**src/rtl/decode_stage_if.sv**
```systemverilog
// Bus between the decode stage and its neighbours: the instruction and writeback inputs, plus the decoded control and operands.
// No storage here; it only groups signals, so it adds no latency.
// No flow control: the pipeline drives a new instruction every cycle.
`ifndef BITS_REGFILE
`define BITS_REGFILE 5
`endif

interface decode_stage_if #(
    parameter int AddrSize = 32
);
    // Instruction from fetch and the writeback port
    logic [AddrSize-1:0]      instruction_i;
    logic [`BITS_REGFILE-1:0] destination_i;
    logic [AddrSize-1:0]      datareg_i;
    logic                     wreg_i;

    // Decoded control and operands sent to execute
    logic                     wreg_o;
    logic                     m2reg_o;
    logic                     wmem_o;
    logic [3:0]               aluc_o;
    logic                     aluimm_o;
    logic [`BITS_REGFILE-1:0] destination_o;
    logic [AddrSize-1:0]      op1_o;
    logic [AddrSize-1:0]      op2_o;
    logic [AddrSize-1:0]      extendedimm_o;

    // Upstream side: drives the instruction and writeback, and receives the decode results
    modport master (
        output instruction_i, destination_i, datareg_i, wreg_i,
        input  wreg_o, m2reg_o, wmem_o, aluc_o, aluimm_o,
               destination_o, op1_o, op2_o, extendedimm_o
    );

    // Decode stage side
    modport slave (
        input  instruction_i, destination_i, datareg_i, wreg_i,
        output wreg_o, m2reg_o, wmem_o, aluc_o, aluimm_o,
               destination_o, op1_o, op2_o, extendedimm_o
    );
endinterface

```
**src/rtl/decode_stage.sv**
```systemverilog
// MIPS-subset decode and operand fetch: a 32-entry register file plus combinational control decode.
// Zero-cycle decode. A writeback reaches reads in the same cycle through the bypass, and is stored at the next edge.
// No backpressure: the stage consumes one instruction per cycle.
`ifndef BITS_REGFILE
`define BITS_REGFILE 5
`endif

module decode_stage #(
    parameter int AddrSize = 32
) (
    input  logic                 clk_i,
    input  logic                 rst_i,
    decode_stage_if.slave        bus
);
    localparam logic [3:0] ALU_ADD = 4'd0;
    localparam logic [3:0] ALU_SUB = 4'd1;
    localparam logic [3:0] ALU_AND = 4'd2;
    localparam logic [3:0] ALU_OR  = 4'd3;
    localparam logic [3:0] ALU_XOR = 4'd4;
    localparam logic [3:0] ALU_SLL = 4'd5;
    localparam logic [3:0] ALU_SRL = 4'd6;
    localparam logic [3:0] ALU_SRA = 4'd7;
    localparam logic [3:0] ALU_LUI = 4'd8;

    localparam int NumRegs = 1 << `BITS_REGFILE;

    logic [AddrSize-1:0] regs [NumRegs];

    logic [5:0]               op;
    logic [5:0]               funct;
    logic [`BITS_REGFILE-1:0] rs;
    logic [`BITS_REGFILE-1:0] rt;
    logic [`BITS_REGFILE-1:0] rd;
    logic [4:0]               shamt;
    logic [15:0]              imm;

    assign op    = bus.instruction_i[31:26];
    assign rs    = bus.instruction_i[25:21];
    assign rt    = bus.instruction_i[20:16];
    assign rd    = bus.instruction_i[15:11];
    assign shamt = bus.instruction_i[10:6];
    assign funct = bus.instruction_i[5:0];
    assign imm   = bus.instruction_i[15:0];

    // Register file: reset clears it asynchronously; r0 is never written
    always_ff @(posedge clk_i or posedge rst_i) begin
        if (rst_i) begin
            for (int i = 0; i < NumRegs; i++) regs[i] <= '0;
        end else if (bus.wreg_i && bus.destination_i != '0) begin
            regs[bus.destination_i] <= bus.datareg_i;
        end
    end

    // Read port with r0 hardwired to zero and a same-cycle writeback bypass
    function automatic logic [AddrSize-1:0] read_reg(input logic [`BITS_REGFILE-1:0] idx);
        if (idx == '0)
            return '0;
        else if (bus.wreg_i && bus.destination_i == idx)
            return bus.datareg_i;
        else
            return regs[idx];
    endfunction

    // Decode the control fields and select the operands. Every output is held at zero during reset
    always_comb begin
        logic is_shift;
        is_shift          = 1'b0;
        bus.wreg_o        = 1'b0;
        bus.m2reg_o       = 1'b0;
        bus.wmem_o        = 1'b0;
        bus.aluc_o        = ALU_ADD;
        bus.aluimm_o      = 1'b0;
        bus.destination_o = '0;
        bus.extendedimm_o = {{(AddrSize-16){imm[15]}}, imm};

        case (op)
            6'h00: begin
                // Unknown funct codes leave every control output at zero (NOP)
                bus.wreg_o        = 1'b1;
                bus.destination_o = rd;
                case (funct)
                    6'h20: bus.aluc_o = ALU_ADD;
                    6'h22: bus.aluc_o = ALU_SUB;
                    6'h24: bus.aluc_o = ALU_AND;
                    6'h25: bus.aluc_o = ALU_OR;
                    6'h26: bus.aluc_o = ALU_XOR;
                    6'h00: begin bus.aluc_o = ALU_SLL; is_shift = 1'b1; end
                    6'h02: begin bus.aluc_o = ALU_SRL; is_shift = 1'b1; end
                    6'h03: begin bus.aluc_o = ALU_SRA; is_shift = 1'b1; end
                    default: begin
                        bus.wreg_o        = 1'b0;
                        bus.destination_o = '0;
                    end
                endcase
                if (is_shift) begin
                    bus.aluimm_o      = 1'b1;
                    bus.extendedimm_o = {{(AddrSize-5){1'b0}}, shamt};
                end
            end
            6'h08: begin
                bus.wreg_o = 1'b1; bus.aluimm_o = 1'b1; bus.destination_o = rt;
                bus.aluc_o = ALU_ADD;
            end
            6'h0C, 6'h0D, 6'h0E, 6'h0F: begin
                bus.wreg_o = 1'b1; bus.aluimm_o = 1'b1; bus.destination_o = rt;
                bus.extendedimm_o = {{(AddrSize-16){1'b0}}, imm};
                case (op[1:0])
                    2'b00:   bus.aluc_o = ALU_AND;
                    2'b01:   bus.aluc_o = ALU_OR;
                    2'b10:   bus.aluc_o = ALU_XOR;
                    default: bus.aluc_o = ALU_LUI;
                endcase
            end
            6'h23: begin
                bus.wreg_o = 1'b1; bus.m2reg_o = 1'b1; bus.aluimm_o = 1'b1;
                bus.destination_o = rt; bus.aluc_o = ALU_ADD;
            end
            6'h2B: begin
                bus.wmem_o = 1'b1; bus.aluimm_o = 1'b1;
                bus.destination_o = rt; bus.aluc_o = ALU_ADD;
            end
            default: ;
        endcase

        // Shifts take their source operand from rt rather than rs
        bus.op1_o = is_shift ? read_reg(rt) : read_reg(rs);
        bus.op2_o = read_reg(rt);

        if (rst_i) begin
            bus.wreg_o        = 1'b0;
            bus.m2reg_o       = 1'b0;
            bus.wmem_o        = 1'b0;
            bus.aluc_o        = '0;
            bus.aluimm_o      = 1'b0;
            bus.destination_o = '0;
            bus.op1_o         = '0;
            bus.op2_o         = '0;
            bus.extendedimm_o = '0;
        end
    end
endmodule

```
**src/flat_wrapper.sv**
```systemverilog
// flat-port wrapper written by rule: the top's interface ports become plain ports
module decode_stage_flat 
#(
    parameter int AddrSize = 32
)
  (clk_i, rst_i, bus_instruction_i, bus_destination_i, bus_datareg_i, bus_wreg_i, bus_wreg_o, bus_m2reg_o, bus_wmem_o, bus_aluc_o, bus_aluimm_o, bus_destination_o, bus_op1_o, bus_op2_o, bus_extendedimm_o);
  decode_stage_if #(.AddrSize(AddrSize)) bus_i ();
  input  logic clk_i;
  input  logic rst_i;
  input wire logic [$bits(bus_i.instruction_i)-1:0] bus_instruction_i;
  input wire logic [$bits(bus_i.destination_i)-1:0] bus_destination_i;
  input wire logic [$bits(bus_i.datareg_i)-1:0] bus_datareg_i;
  input wire logic [$bits(bus_i.wreg_i)-1:0] bus_wreg_i;
  output wire logic [$bits(bus_i.wreg_o)-1:0] bus_wreg_o;
  output wire logic [$bits(bus_i.m2reg_o)-1:0] bus_m2reg_o;
  output wire logic [$bits(bus_i.wmem_o)-1:0] bus_wmem_o;
  output wire logic [$bits(bus_i.aluc_o)-1:0] bus_aluc_o;
  output wire logic [$bits(bus_i.aluimm_o)-1:0] bus_aluimm_o;
  output wire logic [$bits(bus_i.destination_o)-1:0] bus_destination_o;
  output wire logic [$bits(bus_i.op1_o)-1:0] bus_op1_o;
  output wire logic [$bits(bus_i.op2_o)-1:0] bus_op2_o;
  output wire logic [$bits(bus_i.extendedimm_o)-1:0] bus_extendedimm_o;
  assign bus_i.instruction_i = bus_instruction_i;
  assign bus_i.destination_i = bus_destination_i;
  assign bus_i.datareg_i = bus_datareg_i;
  assign bus_i.wreg_i = bus_wreg_i;
  assign bus_wreg_o = bus_i.wreg_o;
  assign bus_m2reg_o = bus_i.m2reg_o;
  assign bus_wmem_o = bus_i.wmem_o;
  assign bus_aluc_o = bus_i.aluc_o;
  assign bus_aluimm_o = bus_i.aluimm_o;
  assign bus_destination_o = bus_i.destination_o;
  assign bus_op1_o = bus_i.op1_o;
  assign bus_op2_o = bus_i.op2_o;
  assign bus_extendedimm_o = bus_i.extendedimm_o;
  decode_stage #(.AddrSize(AddrSize)) u_core (.clk_i(clk_i), .rst_i(rst_i), .bus(bus_i));
endmodule
```
**config.mk**
```make
export PLATFORM = asap7
export DESIGN_NAME = decode_stage_flat
export DESIGN_NICKNAME = d
export VERILOG_FILES = /design/src/rtl/decode_stage_if.sv /design/src/rtl/decode_stage.sv /design/src/flat_wrapper.sv
export SDC_FILE = /design/constraint.sdc
export NUM_CORES = 2
export LEC_CHECK = 0
export BUFFER_PORTS_ARGS = -buffer_cell BUFx2_ASAP7_75t_R
export CORE_MARGIN = 1
export CORE_UTILIZATION = 47
export CORNER = BC
export CTS_BUF_LIST = BUFx16f_ASAP7_75t_R
export DETAILED_ROUTE_END_ITERATION = 6
export PLACE_DENSITY_LB_ADDON = 0.12
export REMOVE_ABC_BUFFERS = 1
export SETUP_SLACK_MARGIN = 15.0
export SLEW_MARGIN = 15
export SYNTH_ARGS = -nofsm -noshare
export SYNTH_HDL_FRONTEND = slang
export SYNTH_SLANG_ARGS = --single-unit
```
**constraint.sdc**
```tcl
# times in ps, capacitances in fF
create_clock -name clk_i -period 4570 [get_ports clk_i]
set_input_delay 685.5 -clock clk_i [delete_from_list [all_inputs] [get_ports clk_i]]
set_output_delay 685.5 -clock clk_i [all_outputs]
set_load 0.5 [all_outputs]
```
==> metrics.md <==
| Metric | Value |
|---|---|
| PwrDens | `1041 mW/mm²` |
| Biggest register | `u_core.regs` |
| Sequential Power Share | `43.7%` |
| Root Driver | `BUFx16f` |
| Top cell by count, worst path | `BUFx3` |
| Routed WL | `30,680 µm` |
| Status | `completed` |
| Global Route Usage Sum | `15.95%` |
| Storage cell area | `376.0 µm²` |
| Clk sinks | `992` |
| Tmin final | `1890 ps` |
| CTS Hold Bufs | `0` |
| Die height | `47.14 µm` |
| Largest net degree at the start of global routing | `137` |
| HPWL after detailed placement | `16,280 µm` |
| Placer Congestion | `0.5827` |
| Power, Total | `1.042 mW` |
| Complex-gate fraction of the synthesized area | `31.97%` |
| Top delay family on crit path | `buffers and inverters` |
| Hold_sp | `u_core.regs[962]` |
| Setup violations, final | `0` |
| Sum Neg Setup Slack | `0 ps` |
| Hold crit path type | `reg -> reg` |
| Clock tree buffer depth | `3` |
| Count of cell types in the netlist | `38` |
| Count of final hold-check violations | `0` |
| NumNets Final | `7,917` |
| Synth Flop Type | `DFFASRHQNx1` |
| Initial Utilization | `47.38%` |
| Sequential area share after synthesis | `39.27%` |
| CP max FO | `65` |
| CP bufs+invs | `5` |
| Critical Path RT | `3885 ps` |
| Hold Crit Endpoint | `u_core.regs[962]` |
| Slew Limit Headroom | `7.075%` |
| R2R depth | `2` |
| Post-synthesis xor/xnor area fraction | `0.06699%` |
| Ports | `181` |
| R2r endpoint | `u_core.regs[602]` |
| P_sw | `0.3373 mW` |
| Register bit total from synthesis | `992` |
| Die footprint | `0.002222 mm²` |
| Detailed-route DRC error count | `0` |
| Max IR drop VDD | `0.4412 mV` |
| Placement row count | `166` |
| Ys async rst share | `100.0%` |
| Via/cell ratio | `9.253` |
| Fmax | `529.0 MHz` |
| DIE WIDTH | `47.14 µm` |
| Lkg Pwr | `534.4 nW` |
| CP Class | `in -> out` |
| Switching share of power | `32.38%` |
| Max Clock Skew | `0 ps` |
| Commonest cells after routing, fill and taps aside | `1,458 x NAND2x1, 1,160 x OA21x2, 992 x DFFASRHQNx1, 992 x TIEHIx1, 807 x OA211x2` |
| Crit. End Element | `primary output` |
| CTS tree | `built` |
| Simple-Gate Fraction of Synth Area | `19.98%` |
| Reg2reg start | `u_core.regs[602]` |
| Cells after Synth | `7,299` |
| Worst stage delay on the critical path | `87 ps` |
| Fin crit share | `41.36%` |
| N_diodes | `0` |
| Drt first pass iters | `5` |
| Max_cap viols | `0` |
| Core area | `0.002021 mm²` |
| Slew Limit Fails | `0` |
| Area share of fa/ha/maj cells after synthesis | `0%` |
| Total grt overflow | `0` |
| Syn Std Cell Area | `957.6 µm²` |
| Vias | `76,850` |
| Antenna Violating Nets Remaining | `0` |
| Cell-internal power | `0.7039 mW` |
| Vias in the first global route | `63,310` |
| Drt wl/cell | `3.694 µm` |
| Port Buffers | `180` |
| Hold Path Depth | `2` |
| Total CTS buffers | `56` |
| Skew-Pair Late Insertion Delay | `74 ps` |
| Setup bufs post-CTS | `0` |
| FF-to-FF setup slack | `4469 ps` |
| Clock network power share | `23.5%` |
| Initial detailed-routing violation count | `2,500` |
| Critical Path, Cell by Cell | `BUFx8 -> INVx4 -> BUFx3 -> BUFx3 -> AND2x2 -> AO221x1 -> AND4x1 -> OR5x1 -> OA211x2 -> AO211x2 -> BUFx2` |
| Avg Synthesized Cell Area | `0.1312 µm²` |
| Yosys warning total | `1` |
| Main combinational cell family by area after synthesis | `compound AO/OA/AOI/OAI gates` |
| Number of fill cells | `10,650` |
| First-pass GRT wire length | `42,600 µm` |
| Largest regs | `u_core.regs: 992 flops` |
| RSZ-0062 raised after global routing | `no` |
| Multi-input logic area | `499.4 µm²` |
| Worst Setup Start Kind | `primary input` |
| Area growth from synthesis to layout | `4.546%` |
| Worst EP arrival | `1205 ps` |
| Worst-Margin Slew | `297.4 ps` |
| Max reg flops | `992` |
| Critical-path top delay cell | `AND2x2` |
| Most common cell after layout, fill and taps aside | `NAND2x1` |
| # H-tree levels | `2` |
| Clock slew at reported path FFs | `15 ps` |
| Share of post-route cells with drive strength above 1 | `34.54%` |
| Combinational share of power | `32.8%` |
| Post-cts resize count | `0` |
metrics by stage:
step                      hold WS, ps  worst slack (ps)  util (%)  instance area [µm²]  instances
after floorplan                 46.91             467.7         -                940.0       7498
after global placement          47.84              2714     48.35                977.1       8194
after global routing            49.28              2671     49.54                 1001       8305
after detailed placement        47.75              2715     48.36                977.4       8195
after CTS                       48.35              2715     49.42                998.7       8297
final                           48.31              2680     49.54                 1001       8305
power groups by stage:
stage,Combinational [mW],Sequential (mW),Clock [mW]
final,0.342,0.455,0.245
after global routing,0.354,0.459,0.254
after CTS,0.336,0.455,0.245
after detailed placement,0.335,0.461,0
after global placement,0.333,0.461,0
after floorplan,0.283,0.493,0
metal layers:
metal  track usage [%]  wire [µm]  up-vias
M7                   0          2        -
M5               2.100        599       14
M6              0.2167         45        2
M4               4.192       4103      492
M1                   -          -    25190
M2               37.71      10660    44670
M3               33.67      15270     6484
synthesized netlist by cell type (all sizes together), types with 32 or more instances:
master / n / area (µm²)
AND2: 158 / 13.94
AND3: 37 / 3.237
AO21: 618 / 54.06
AO221: 67 / 9.769
AO32: 32 / 3.732
AOI211: 67 / 11.72
BUF: 792 / 60.99
DFFASRHQN: 992 / 376.0
INV: 512 / 22.42
NAND2: 1471 / 128.7
NOR2: 108 / 9.506
OA21: 1160 / 118.4
OA211: 807 / 94.13
OR2: 120 / 10.50
OR3: 162 / 14.17
OR4: 58 / 5.919
worst max path at each step:
stage                          startpoint             to  cells past startpoint
floorplan                           rst_i  bus_op1_o[19]                      6
global placement    bus_instruction_i[16]  bus_op1_o[29]                     11
detailed placement  bus_instruction_i[16]  bus_op1_o[29]                     11
CTS                 bus_instruction_i[16]  bus_op1_o[29]                     11
global route        bus_instruction_i[16]  bus_op1_o[10]                     11
finish              bus_instruction_i[16]  bus_op1_o[15]                     11
worst reg2reg max path: stages, from the launching register on:
cell         delay, ps
DFFASRHQNx1         54
NAND2x1             16
OA21x2              20
cells by family (layout without fill, tap and decap cells):
kind of cell    count (synthesis)  count (layout)
simple gates                 2163            2163
other cells                     1             992
buf+inv                      1304             903
xor+xnor                        4               4
compound gates               2835            2835
flops                         992             992
area by class of cell:
class                      count  share of cell area (%)
multi-input combinational   5002                   49.88
clock inverter                45                  0.3000
tie                          992                   4.334
timing repair buffer         289                   2.627
inverter                     512                   2.257
clock buffer                  57                   1.826
tap                          416                   1.212
sequential                   992                   37.56
Note: power is estimated with default switching activity, not from simulation.
